--- src/rtl/bcd_pkg.sv ---
// Shared types and constants for the sequential double-dabble binary-to-BCD converter.
package bcd_pkg;

  typedef enum logic [1:0] {
    IDLE  = 2'd0,
    SHIFT = 2'd1,
    DONE  = 2'd2
  } bcd_state_t;

  localparam int unsigned BCD_ADJ_THRESH = 5;
  localparam int unsigned BCD_ADJ_VAL    = 3;

  // Largest magnitude representable in the given number of BCD digits (10^digits - 1).
  function automatic int unsigned bcd_max_val(input int unsigned digits);
    int unsigned v;
    v = 32'd1;
    for (int unsigned i = 0; i < digits; i++) begin
      v = v * 32'd10;
    end
    return v - 32'd1;
  endfunction

endpackage

--- src/rtl/bcd_digit_adj.sv ---
// One BCD digit of the double-dabble pre-shift correction: add 3 when the digit is 5 or more.
module bcd_digit_adj
  import bcd_pkg::*;
(
  input  logic [3:0] digit_i,
  output logic [3:0] adj_c
);

  always_comb begin
    adj_c = digit_i;
    if (digit_i >= 4'(BCD_ADJ_THRESH)) begin
      adj_c = digit_i + 4'(BCD_ADJ_VAL);
    end
  end

endmodule

--- src/rtl/bin_to_bcd_seq.sv ---
// Sequential binary-to-BCD converter, one input bit per clock, with start/done handshake.
// Define BIN_TO_BCD_SIGNED_EN to treat bin as two's complement and report the sign on neg.
module bin_to_bcd_seq
  import bcd_pkg::*;
#(
  parameter int unsigned IN_W   = 6,
  parameter int unsigned DIGITS = 2
) (
  input  logic                  Clock,
  input  logic                  Resetn,
  input  logic                  start,
  input  logic [IN_W-1:0]       bin,
  output logic                  busy,
  output logic                  done,
  output logic [4*DIGITS-1:0]   bcd,
  output logic                  neg,
  output logic                  overflow
);

  localparam int unsigned BCD_W   = 4 * DIGITS;
  localparam int unsigned CAT_W   = BCD_W + IN_W;
  localparam int unsigned CNT_W   = (IN_W > 1) ? $clog2(IN_W) : 1;
  localparam int unsigned MAX_VAL = bcd_max_val(DIGITS);

  bcd_state_t         state_q, state_d;
  logic [IN_W-1:0]    bin_r_q, bin_r_d;
  logic [BCD_W-1:0]   scratch_q, scratch_d;
  logic [CNT_W-1:0]   cnt_q, cnt_d;
  logic               ovf_r_q, ovf_r_d;
  logic               sign_r_q, sign_r_d;
  logic               busy_q, busy_d;
  logic               done_q, done_d;
  logic [BCD_W-1:0]   bcd_q, bcd_d;
  logic               neg_q, neg_d;
  logic               ovf_q, ovf_d;

  logic [IN_W-1:0]    mag_c;
  logic               sign_c;
  logic               ovf_c;
  logic [BCD_W-1:0]   adj_c;
  logic [CAT_W-1:0]   shifted_c;

`ifdef BIN_TO_BCD_SIGNED_EN
  assign sign_c = bin[IN_W-1];
  assign mag_c  = sign_c ? IN_W'(-bin) : bin;
`else
  assign sign_c = 1'b0;
  assign mag_c  = bin;
`endif

  assign ovf_c = 32'(mag_c) > MAX_VAL;

  for (genvar g = 0; g < DIGITS; g++) begin : g_adj
    bcd_digit_adj u_adj (
      .digit_i (scratch_q[4*g +: 4]),
      .adj_c   (adj_c[4*g +: 4])
    );
  end

  // Adjusted digits and remaining binary bits move left as one register; the top bit falls off.
  assign shifted_c = {adj_c, bin_r_q} << 1;

  always_comb begin
    state_d   = state_q;
    bin_r_d   = bin_r_q;
    scratch_d = scratch_q;
    cnt_d     = cnt_q;
    ovf_r_d   = ovf_r_q;
    sign_r_d  = sign_r_q;
    busy_d    = busy_q;
    done_d    = 1'b0;
    bcd_d     = bcd_q;
    neg_d     = neg_q;
    ovf_d     = ovf_q;

    unique case (state_q)
      IDLE: begin
        if (start) begin
          bin_r_d   = mag_c;
          scratch_d = '0;
          sign_r_d  = sign_c;
          ovf_r_d   = ovf_c;
          cnt_d     = CNT_W'(IN_W - 1);
          busy_d    = 1'b1;
          state_d   = SHIFT;
        end
      end
      SHIFT: begin
        scratch_d = shifted_c[CAT_W-1:IN_W];
        bin_r_d   = shifted_c[IN_W-1:0];
        cnt_d     = cnt_q - CNT_W'(1);
        if (cnt_q == '0) begin
          state_d = DONE;
          done_d  = 1'b1;
          bcd_d   = ovf_r_q ? {DIGITS{4'h9}} : shifted_c[CAT_W-1:IN_W];
          neg_d   = sign_r_q;
          ovf_d   = ovf_r_q;
        end
      end
      DONE: begin
        busy_d  = 1'b0;
        state_d = IDLE;
      end
      default: begin
        busy_d  = 1'b0;
        state_d = IDLE;
      end
    endcase
  end

  always_ff @(posedge Clock or negedge Resetn) begin
    if (!Resetn) begin
      state_q   <= IDLE;
      bin_r_q   <= '0;
      scratch_q <= '0;
      cnt_q     <= '0;
      ovf_r_q   <= 1'b0;
      sign_r_q  <= 1'b0;
      busy_q    <= 1'b0;
      done_q    <= 1'b0;
      bcd_q     <= '0;
      neg_q     <= 1'b0;
      ovf_q     <= 1'b0;
    end else begin
      state_q   <= state_d;
      bin_r_q   <= bin_r_d;
      scratch_q <= scratch_d;
      cnt_q     <= cnt_d;
      ovf_r_q   <= ovf_r_d;
      sign_r_q  <= sign_r_d;
      busy_q    <= busy_d;
      done_q    <= done_d;
      bcd_q     <= bcd_d;
      neg_q     <= neg_d;
      ovf_q     <= ovf_d;
    end
  end

  assign busy     = busy_q;
  assign done     = done_q;
  assign bcd      = bcd_q;
  assign neg      = neg_q;
  assign overflow = ovf_q;

endmodule

--- config.mk ---
export PLATFORM = asap7
export DESIGN_NAME = bin_to_bcd_seq
export DESIGN_NICKNAME = d
export VERILOG_FILES = /design/src/rtl/bcd_pkg.sv /design/src/rtl/bcd_digit_adj.sv /design/src/rtl/bin_to_bcd_seq.sv
export SDC_FILE = /design/constraint.sdc
export NUM_CORES = 1
export LEC_CHECK = 0
export BUFFER_PORTS_ARGS = -buffer_cell BUFx2_ASAP7_75t_R
export CAP_MARGIN = 5
export CORE_MARGIN = 2.5
export CORE_UTILIZATION = 40
export CORNER = BC
export CTS_CLUSTER_SIZE = 14
export DETAILED_ROUTE_END_ITERATION = 12
export PLACE_DENSITY = 0.61
export SYNTH_ARGS = -nofsm -noshare
export SYNTH_HDL_FRONTEND = slang
export SYNTH_SLANG_ARGS = --single-unit
--- constraint.sdc ---
# times in ps, capacitances in fF
create_clock -name Clock -period 450 [get_ports Clock]
set_clock_uncertainty 5 [all_clocks]
set_input_delay 67.5 -clock Clock [delete_from_list [all_inputs] [get_ports Clock]]
set_output_delay 67.5 -clock Clock [all_outputs]
set_load 1 [all_outputs]
## After elaboration in Yosys (flattened, before gate mapping)

Cells that the tools add are included.

- Word-level logic and storage cells: 38
- Latch bits: 0
- Memories kept: 0
- Flip-flop bits (word level): 29
- ROM bits: 0
- Bits in writable memories: 0
- Bits of input ports: 9

- Bitwise gates (word level): 1
- Mux-type cells: 15
- Divide/modulo/power cells: 0
- Magnitude comparators: 2
- Equality and inequality tests: 3
- $mul: 0
- Reduce and logical (&&, ||, !) cells: 7
- $add $sub $neg: 3
- Shift operators: 0

Operator list:

| kind | count |
|---|---|
| $pmux 8 s2 | 1 |
| $pmux 6 s2 | 1 |
| $ge 4x3->1 const B | 2 |
| $mux 8 | 1 |
| $reduce_and 2->1 | 4 |
| $mux 3 | 2 |
| $mux 6 | 1 |
| $pmux 3 s2 | 1 |
| $add 4x2->4 const B | 1 |
| $mux 2 | 2 |
| $mux 4 | 1 |
| $ne 2x2->1 const B | 2 |
| $pmux 2 s2 | 1 |
| $add 3x2->3 const B | 1 |
| $logic_not 3->1 | 1 |
| $mux 1 | 3 |
| $sub 3x1->3 const B | 1 |
| $eq 2x1->1 const B | 1 |
| $logic_not 2->1 | 1 |
| $pmux 1 s2 | 1 |
| $reduce_bool 2->1 | 1 |
| $not 1->1 | 1 |

## Depth between registers and ports, before layout

Gate-level depths: netlist of the first run.

- Depth after elaboration: 3
- Mapped depth: 7
- Gate-level depth less buffers: 6

## Modules after synthesis

A second synthesis of the first run with hierarchy kept.

- Cells, all modules: 160
- Area total of the unflattened synthesis: 22.176 um^2

By module, submodules not included:

| module | instances | area each (um^2) | cells an instance | sequential area each (um^2) |
|---|---|---|---|---|
| bin_to_bcd_seq | 1 | 19.610 | 134 | 10.993 |
| bcd_digit_adj | 2 | 1.283 | 13 | 0.000 |

## Least setup slack after synthesis of the first run

OpenSTA, ideal clock, no wires.

- Path type: register -> register
- From: reg state_q[0]
- To: reg bcd_q[7], in the netlist bcd[7]
- Stages on the path, launching flop included: 7
- Slack: 277.5 ps
- Data arrival time: 152.5 ps
- Period minus slack after synthesis: 172.5 ps
- Data required time: 430.0 ps
- Cell sequence: DFFASRHQNx1 > INVx4 > NAND2x2 > OR2x6 > INVx5 > OA211x2 > AOI21x1

- Word-level cells in the longest chain between the ends: 2

Ends and longest elaborated chain:

| item | line | text |
|---|---|---|
| start: declaration | bin_to_bcd_seq.sv:25 | `bcd_state_t state_q, state_d;` |
| start signal: assignment | bin_to_bcd_seq.sv:125 | `state_q <= state_d;` |
| $eq 2x1->1 | bin_to_bcd_seq.sv:76 | `unique case (state_q)` |
| $reduce_and 2->1 (no source line) | - |  |
| end signal: assignment | bin_to_bcd_seq.sv:121 | `bcd_q <= '0;` |
| end signal: assignment | bin_to_bcd_seq.sv:133 | `bcd_q <= bcd_d;` |
| end: declaration | bin_to_bcd_seq.sv:33 | `logic [BCD_W-1:0] bcd_q, bcd_d;` |

Every way passes these cells.
A chain may end at the register's enable or synchronous reset.

## Worst setup path in the final report of the first run

- From: reg state_q[1]
- To: reg bcd_q[7], in the netlist bcd[7]

Same word-level chain as after synthesis.

==> impl_results.md, run 1 <==
* Status: completed
* Hold path start: bin_r_q[1]$_DFFE_PN0P_
* Hpwl dp at 288 µm
* Hold Fails Final Rpt at 0
* Total GRT Usage at 0.0303
* Die boundary width at 12.3 µm
* WL per Instance at 1.53 µm
* Startpoint Class: flip-flop
* Slew Viols, Final at 0
* Final WL at 365 µm
* CTS clk-pin slew, worst paths at 22 ps
* Routing usage on M2 at 0.0611
* Root Driver: BUFx2
* Core footprint at ~51 µm²
* Post-Place Worst Slack at 216 ps
* CP Max Fanout at 17
* I/O pins at 21
* Cell depth of the worst flop-to-flop path at 5
* M2 WL at 145 µm
* Setup repair bufs after CTS at 0
* Nets at between 150 and 200
* Sink Count at 29
* P_leak at 0.0108 µW
* Most Crowded Layer GR: M2
* Max_slew headroom at 0.699
* TritonRoute pass-1 iters at 2
* Cells after Synth at 139
* Syn_area_per_cell at about 0.15 µm²
* Initial Util at 0.421
* Final worst path period share at 0.534
* H-tree levels at 2
* WL M4 at ~46 µm
* Worst Path Arrival at 258 ps
* R2r startpoint: state_q[1]$_DFFE_PN0P_
* Cell Pwr Density at 20600 nW/µm²
* Maximum buffer depth of the clock tree at 2
* Flop2flop setup slack at 210 ps
* TritonCTS clock tree: done
* FF+latch count, synth at 29
* CP Data Required Time at 468 ps
* Wire length on M3 at 166 µm
* Site Rows at 26
* RSZ-0062 raised after global routing: no
* Post-route setup TNS at 0 ps
* Post-route ant nets at 0
* Worst skew pair latency at 37 ps
* Vias post-DR at roughly 1300
* Final worst slack at 210 ps
* Placer Congestion at between 0.5 and 0.6
* Library cells used by synthesis at 25
* Worst Tran Pin Value at 96.4 ps
* DRT iter0 DRCs at 46
* Worst hold path class: reg -> reg
* GR Util M4 at 0.0232
* Worst hold endpoint: bin_r_q[1]$_DFFE_PN0P_
* Grt total ovfl at 0
* Kind of critical path: reg -> reg
* Sequential share of the synthesized area at 0.510
* M3 GRT Util at 0.0566
* Crit path capture type: flip-flop
* Die area at 152 µm²
* IO buf count at 18
* Hold Path Depth at 1
* Total CTS buffers at 5
* Minimum clock period at 240 ps
* Antenna diodes at 0
* Area Growth Syn to Fin at 20.1%
* Fmax at 4.16 GHz
* Synthesized cell area at 21.5 µm²
* Vias/cell at 5.61
* Die Y at ~12 µm
* Resize count post-CTS at 0
* Wire length of the first global-routing pass at 595 µm
* Fraction of layout cells with a size suffix above 1 at 0.289
* Max VDD drop at 3.23 mV
* Number of global-route vias before repair at between 1000 and 1500
* DRC Markers at 0
* Yosys warning count at 1
* Max-cap violations at 0
* Most frequent cells in the layout: DFFASRHQNx1 (29), TIEHIx1 (29), BUFx2 (23)
* Largest net degree at the start of global routing at 30
* CTS Hold Bufs at 0
* Endpoints failing setup at 0
* R2r endpoint: bcd[7]$_DFFE_PN0P_
cell families (layout without fill, tap and decap cells):
logic type                after synthesis  in the layout  share of synthesized area
AOI/OAI and AO/OA                      54             54                      0.284
xor gates and xnor gates                1              1                    0.00745
buffers and inverters                  29             48                     0.0826
DFF                                    29             29                      0.510
other                                   2             31                    0.00406
and+or+nand+nor                        24             24                      0.112
power by group:
group / internal [µW] / switching (µW)
sequential: 158 / 46.7
clock: 49.6 / 33.9
combinational: 119 / 126
total: 327 / 207
layer usage:
layer / vias to the layer above / share of wire
M7: - / 0
M6: 0 / 0
M4: 6 / 0.13
M3: 58 / 0.45
M2: 752 / 0.40
M5: 0 / 0.014
M1: 524 / -
state kept, by name, summed over array words and instances, names as in the netlist:
signal     flops
bcd            8
cnt_q          3
scratch_q      8
done           1
state_q        2
busy           1
bin_r_q        6
cell usage after synthesis (all sizes together):
cell,instances,area share
AND2,2,0.0081
AND3,1,0.0041
AND4,1,0.0047
AO21,10,0.041
AOI21,11,0.060
BUF,7,0.033
DFFASRHQN,29,0.51
INV,22,0.049
NAND2,12,0.051
NAND3,2,0.015
NOR2,4,0.016
OA21,13,0.062
OA211,7,0.038
OAI21,3,0.016
OAI22,10,0.068
OR2,2,0.012
TIEHI,1,0.0020
TIELO,1,0.0020
XNOR2,1,0.0074
metrics by stage:
stage	area, µm²	hold WS [ps]	instances	power, µW	utilization
floorplan	22.8	32.2	168	421	-
global placement	24.9	33.5	231	453	0.487
detailed placement	24.9	33.7	231	456	0.487
CTS	25.9	33.6	239	538	0.505
global route	25.9	34.5	239	553	0.505
finish	25.9	33.2	239	533	0.505
cell type report:
| cell class | count | area, µm² |
|---|---|---|
| tie cells | 31 | 1.36 |
| clock buffers | 8 | 0.948 |
| well taps | 52 | 1.52 |
| fillers | 283 | 25.3 |
| flip-flops and latches | 29 | 11.0 |
| repair buffers | 18 | 1.31 |
| inverters | 22 | 1.06 |
| multi-input cells | 79 | 8.68 |
worst max path at each step:
stage	slack [ps]	depth (start not counted)	startpoint	to
after CTS	210	5	state_q[1]$_DFFE_PN0P_	bcd[7]$_DFFE_PN0P_
after global placement	219	5	state_q[1]$_DFFE_PN0P_	bcd[7]$_DFFE_PN0P_
after detailed placement	216	5	state_q[1]$_DFFE_PN0P_	bcd[7]$_DFFE_PN0P_
after floorplan	277	6	state_q[0]$_DFFE_PN0P_	bcd[7]$_DFFE_PN0P_
after global routing	202	5	state_q[1]$_DFFE_PN0P_	bcd[7]$_DFFE_PN0P_
final	210	5	state_q[1]$_DFFE_PN0P_	bcd[7]$_DFFE_PN0P_
critical path, cell delays in order, from the launching register on:
cell,delay [ps]
DFFASRHQNx1,79
NAND2x2,53
OR2x6,31
INVx5,12
OA211x2,32
AOI21x1,9
No activity file was read; power rests on OpenSTA's default activity.
==> run 2, diff against run 1 <==
PLACE_DENSITY = 0.64   (was 0.61)
clock period = 215 ps   (was 450 ps; I/O delays follow)
==> run 2 against run 1 <==
Critical endpoint unchanged. Sequential cell count stayed put. Hold slack lost 31 ps. Wire length grew 3.0%.
==> impl_results.md, run 2 (synthesis results as in run 1) <==
* Total GRT Usage at 0.0324
* Hpwl dp at 284 µm
* CP Max Fanout at 16
* Minimum clock period at approximately 180 ps
* Vias post-DR at 1372
* Setup repair bufs after CTS at 0
* Post-route ant nets at 0
* Fraction of layout cells with a size suffix above 1 at 0.300
* CTS Hold Bufs at 0
* Final worst path period share at 0.845
* Site Rows at 26
* Crit-path slowest cell: DFFASRHQNx1
* TritonRoute pass-1 iters at 2
* CTS clk-pin slew, worst paths at between 20 and 25 ps
* Max VDD drop at 6.61 mV
* Die area at 152 µm²
* Worst skew pair latency at 37 ps
* Sequential cell area at 11.0 µm²
* Fillers at 258
* Grt total ovfl at 0
* Status: completed
* Vias/cell at ~5.7
* Die boundary width at 12.3 µm
* Antenna diodes at 0
* Core footprint at 51.2 µm²
* Number of global-route vias before repair at 1251
* Area Growth Syn to Fin at 21.1%
* Worst path top cell family by delay: flip-flops
* Worst hold path class: in -> async
* RSZ-0062 raised after global routing: no
* Multi-input combinational cell area at 8.68 µm²
* Maximum buffer depth of the clock tree at 2
* Crit path capture type: flip-flop
* Max-cap violations at 0
* Final WL at about 380 µm
* WL per Instance at 1.55 µm
* Cell Pwr Density at ~43000 nW/µm²
* Placer Congestion at 0.507
* CP cell instances: INVx4 -> NAND2x2 -> OR2x6 -> INVx5 -> OA211x2 -> AOI21x1
* I/O pins at 21
* P_leak at 0.0111 µW
* Largest net degree at the start of global routing at 30
* Post-route cell area at ~26 µm²
* WP buf/inv at 2
* Endpoints failing setup at 0
* Startpoint Class: flip-flop
* TritonCTS clock tree: done
* Max_slew headroom at 0.704
* Worst Tran Pin Value at 94.8 ps
* Sink Count at 29
* Wire length of the first global-routing pass at ~640 µm
* IO buf count at 18
* CP peak stage delay at 59 ps
* Kind of critical path: reg -> reg
* Cell Area, Placed at 25.2 µm²
* Hold Fails Final Rpt at 0
* CP Data Required Time at 234 ps
* DRC Markers at 0
* Post-route setup TNS at 0 ps
* DRT iter0 DRCs at 69
* Nets at around 200
* Die Y at 12.3 µm
* Fmax at 5.50 GHz
* H-tree levels at 2
* Initial Util at 0.421
* Total CTS buffers at 5
* Worst Path Arrival at 200 ps
* Slew Viols, Final at 0
* Resize count post-CTS at 0
* Root Driver: BUFx2
* Most frequent cells in the layout: DFFASRHQNx1 (29), TIEHIx1 (29), BUFx2 (24)
[run 2: changes by cell type in the layout (fill, tap and decap cells not counted)]
cell,before,now
BUFx12,1,2
BUFx2,23,24
BUFx3,0,3
BUFx8,2,0
[run 2: worst paths after layout]
check / from / slack, ps / cells past startpoint / endpoint
min in group Clock: start / 16 / 3 / bin_r_q[0]$_DFFE_PN0P_
min reg2reg: bin_r_q[2]$_DFFE_PN0P_ / 34 / 1 / bin_r_q[2]$_DFFE_PN0P_
max: state_q[0]$_DFFE_PN0P_ / 33 / 6 / bcd[7]$_DFFE_PN0P_
min: Resetn / 2 / 1 / bcd[1]$_DFFE_PN0P_
max reg2reg: state_q[0]$_DFFE_PN0P_ / 33 / 6 / bcd[7]$_DFFE_PN0P_
max in group asynchronous: Resetn / 181 / 1 / bin_r_q[0]$_DFFE_PN0P_
[run 2: area by class of cell]
type                            instances  area share
Timing Repair Buffer                   21      0.0604
Inverter                               22      0.0408
Sequential cell                        29       0.421
Multi-Input combinational cell         79       0.333
Clock buffer                            8      0.0347
Tap cell                               52      0.0581
Tie cell                               31      0.0520
[run 2: through the flow]
stage                      util  instances  power [µW]  hold WS (ps)  setup slack, ps
after floorplan               -        168         881          10.3             42.5
after global placement    0.492        234         956          33.4             40.1
after detailed placement  0.492        234         964          33.9             38.1
after CTS                 0.510        242        1130          2.68             35.2
after global routing      0.510        242        1170          2.57             27.8
final                     0.510        242        1120          2.36             33.3
[run 2: worst reg2reg max path, stage delays in order (launching register included)]
cell and delay, ps:
DFFASRHQNx1 59, INVx4 17, NAND2x2 12, OR2x6 21
INVx5 12, OA211x2 34, AOI21x1 9
[run 2: report_power, final]
group | internal (µW) | switching (µW) | total [µW]
Clock | 99.5 | 71.7 | 171
Sequential | 330 | 93.0 | 423
Combinational | 259 | 271 | 529
Total | 688 | 436 | 1120
[run 2: per-layer routing]
metal | routed length [µm] | share of wire | vias up | GRT usage
M4 | 50 | 0.13 | 10 | 0.0247
M6 | 0 | 0 | 0 | 0
M3 | 164 | 0.44 | 55 | 0.0560
M1 | - | - | 530 | -
M7 | 0 | 0 | - | 0
M2 | 156 | 0.41 | 777 | 0.0711
M5 | 5 | 0.013 | 0 | 0.00806
==> run 3, diff against run 2 <==
PLACE_DENSITY = 0.61   (was 0.64)
clock period = 190 ps   (was 215 ps; I/O delays follow)
==> run 3 against run 2 <==
Via count up 1.2%. Maximum frequency up 1.1%. Global-route usage down 0.055 points. Sequential cell count unchanged. Sequential power up 12%. Clock-buffer cell count down 1. Critical path type unchanged. Critical endpoint unchanged.
==> impl_results.md, run 3 (synthesis results as in run 1) <==
* Number of global-route vias before repair at 1319
* Fmax at 5.57 GHz
* Final WL at between 300 and 400 µm
* Switching power at about 500 µW
* Maximum buffer depth of the clock tree at 2
* Nets at 201
* CP Max Fanout at 16
* Clock Power Share at 0.122
* TritonRoute pass-1 iters at 2
* Logic pwr share at 0.494
* Vias/cell at 5.67
* Status: completed
* Post-route ant nets at 0
* Startpoint Class: flip-flop
* Crit path capture type: flip-flop
* Hold Fails Final Rpt at 0
* Die boundary width at about 12 µm
* Worst skew pair latency at 37 ps
* DRC Markers at 0
* Net Sw Frac at 0.401
* Crit path launch: state_q[0]$_DFFE_PN0P_
* Max VDD drop at 6.91 mV
* Die Y at about 12 µm
* Fraction of layout cells with a size suffix above 1 at 0.311
* End of the critical path: bcd[7]$_DFFE_PN0P_
* Vias post-DR at 1388
* Hpwl dp at between 200 and 300 µm
* Placer Congestion at 0.523
* Most frequent cells in the layout: DFFASRHQNx1 (29), TIEHIx1 (29), BUFx2 (25)
* Cell Pwr Density at 47300 nW/µm²
* Int Pwr at 740 µW
* Post-Place Worst Slack at 13.1 ps
* WL M4 at ~48 µm
* Final worst slack at 10.4 ps
* Worst Tran Pin Value at 96.8 ps
* Post-route setup TNS at 0 ps
* DRT iter0 DRCs at 55
* Core footprint at ~51 µm²
* R2r endpoint: bcd[7]$_DFFE_PN0P_
* Root Driver: BUFx2
* Seq pwr share at 0.385
* Resize count post-CTS at 0
* Max-cap violations at 0
* Minimum clock period at 180 ps
* R2r startpoint: state_q[0]$_DFFE_PN0P_
* Initial Util at 0.421
* I/O pins at 21
* Total GRT Usage at 0.0319
* Worst hold path class: in -> async
* Antenna diodes at 0
* Slew Viols, Final at 0
* H-tree levels at 2
* Cell depth of the worst flop-to-flop path at 6
* Area Growth Syn to Fin at 21.3%
* IO buf count at 18
* Grt total ovfl at 0
* Max_slew headroom at 0.698
* Wire length on M3 at between 150 and 200 µm
* TritonCTS clock tree: done
* Endpoints failing setup at 0
* RSZ-0062 raised after global routing: no
* WL per Instance at 1.53 µm
* Dpl cells at about 240
* Non-filler cells, final at 245
* Final worst path period share at 0.945
* CP Data Required Time at around 210 ps
* Worst Path Arrival at between 150 and 200 ps
* CTS clk-pin slew, worst paths at 21 ps
* Final hold slack at 8.60 ps
* Total CTS buffers at 5
* Die area at 152 µm²
* Sink Count at 29
* Wire length of the first global-routing pass at approximately 630 µm
* Top Metal Used: M5
* Setup repair bufs after CTS at 0
* M2 WL at 154 µm
* Site Rows at 26
* Largest net degree at the start of global routing at 30
* Kind of critical path: reg -> reg
* Flop2flop setup slack at between 10 and 15 ps
* P_leak at 0.0111 µW
## run 3: worst min-delay path by stage
stage	start	endpoint	slack, ps	depth (start not counted)
after floorplan	Resetn	bcd[0]$_DFFE_PN0P_	7	0
after global placement	bin_r_q[1]$_DFFE_PN0P_	bin_r_q[1]$_DFFE_PN0P_	33	1
after detailed placement	bin_r_q[4]$_DFFE_PN0P_	bin_r_q[4]$_DFFE_PN0P_	34	1
after CTS	start	bin_r_q[0]$_DFFE_PN0P_	11	3
after global routing	Resetn	bcd[1]$_DFFE_PN0P_	9	2
final	Resetn	scratch_q[2]$_DFFE_PN0P_	9	2
## run 3: critical path, cell delays in order (launching register included)
cell         delay, ps
DFFASRHQNx1         59
INVx4               17
NAND2x2             12
OR2x6               20
INVx5               12
OA211x2             32
AOI21x1              9
## run 3: per-layer routing
| layer | GRT usage | vias to the layer above |
|---|---|---|
| M1 | - | 536 |
| M2 | 0.0690 | 776 |
| M3 | 0.0562 | 67 |
| M4 | 0.0229 | 9 |
| M5 | 0.00887 | 0 |
| M6 | 0 | 0 |
| M7 | 0 | - |
## run 3: through the flow
step / util / area [µm²] / power (µW)
2_1_floorplan: - / 22.8 / 997
3_3_place_gp: 0.495 / 25.4 / 1090
3_5_place_dp: 0.495 / 25.4 / 1100
4_1_cts: 0.510 / 26.1 / 1240
5_1_grt: 0.510 / 26.1 / 1290
6_report: 0.510 / 26.1 / 1240
## run 3: power by group through the flow
| stage | clock network, µW | registers [µW] | logic, µW |
|---|---|---|---|
| after floorplan | 0 | 467 | 529 |
| after global placement | 0 | 481 | 609 |
| after detailed placement | 0 | 484 | 614 |
| after CTS | 152 | 476 | 617 |
| after global routing | 160 | 484 | 646 |
| final | 150 | 475 | 610 |
## run 3: repair_timing
action	CTS	global route
endpoints found under the hold margin	5	0
setup endpoints to repair	0	0
hold buffers	1	0
## run 3: cell type report
type / instances / area [µm²]
sequential: 29 / 11.0
timing repair buffer: 24 / 1.82
tap: 52 / 1.52
clock buffer: 7 / 0.612
clock inverter: 1 / 0.0729
fill: 280 / 25.1
inverter: 22 / 1.06
tie: 31 / 1.36
multi-input combinational: 79 / 8.68
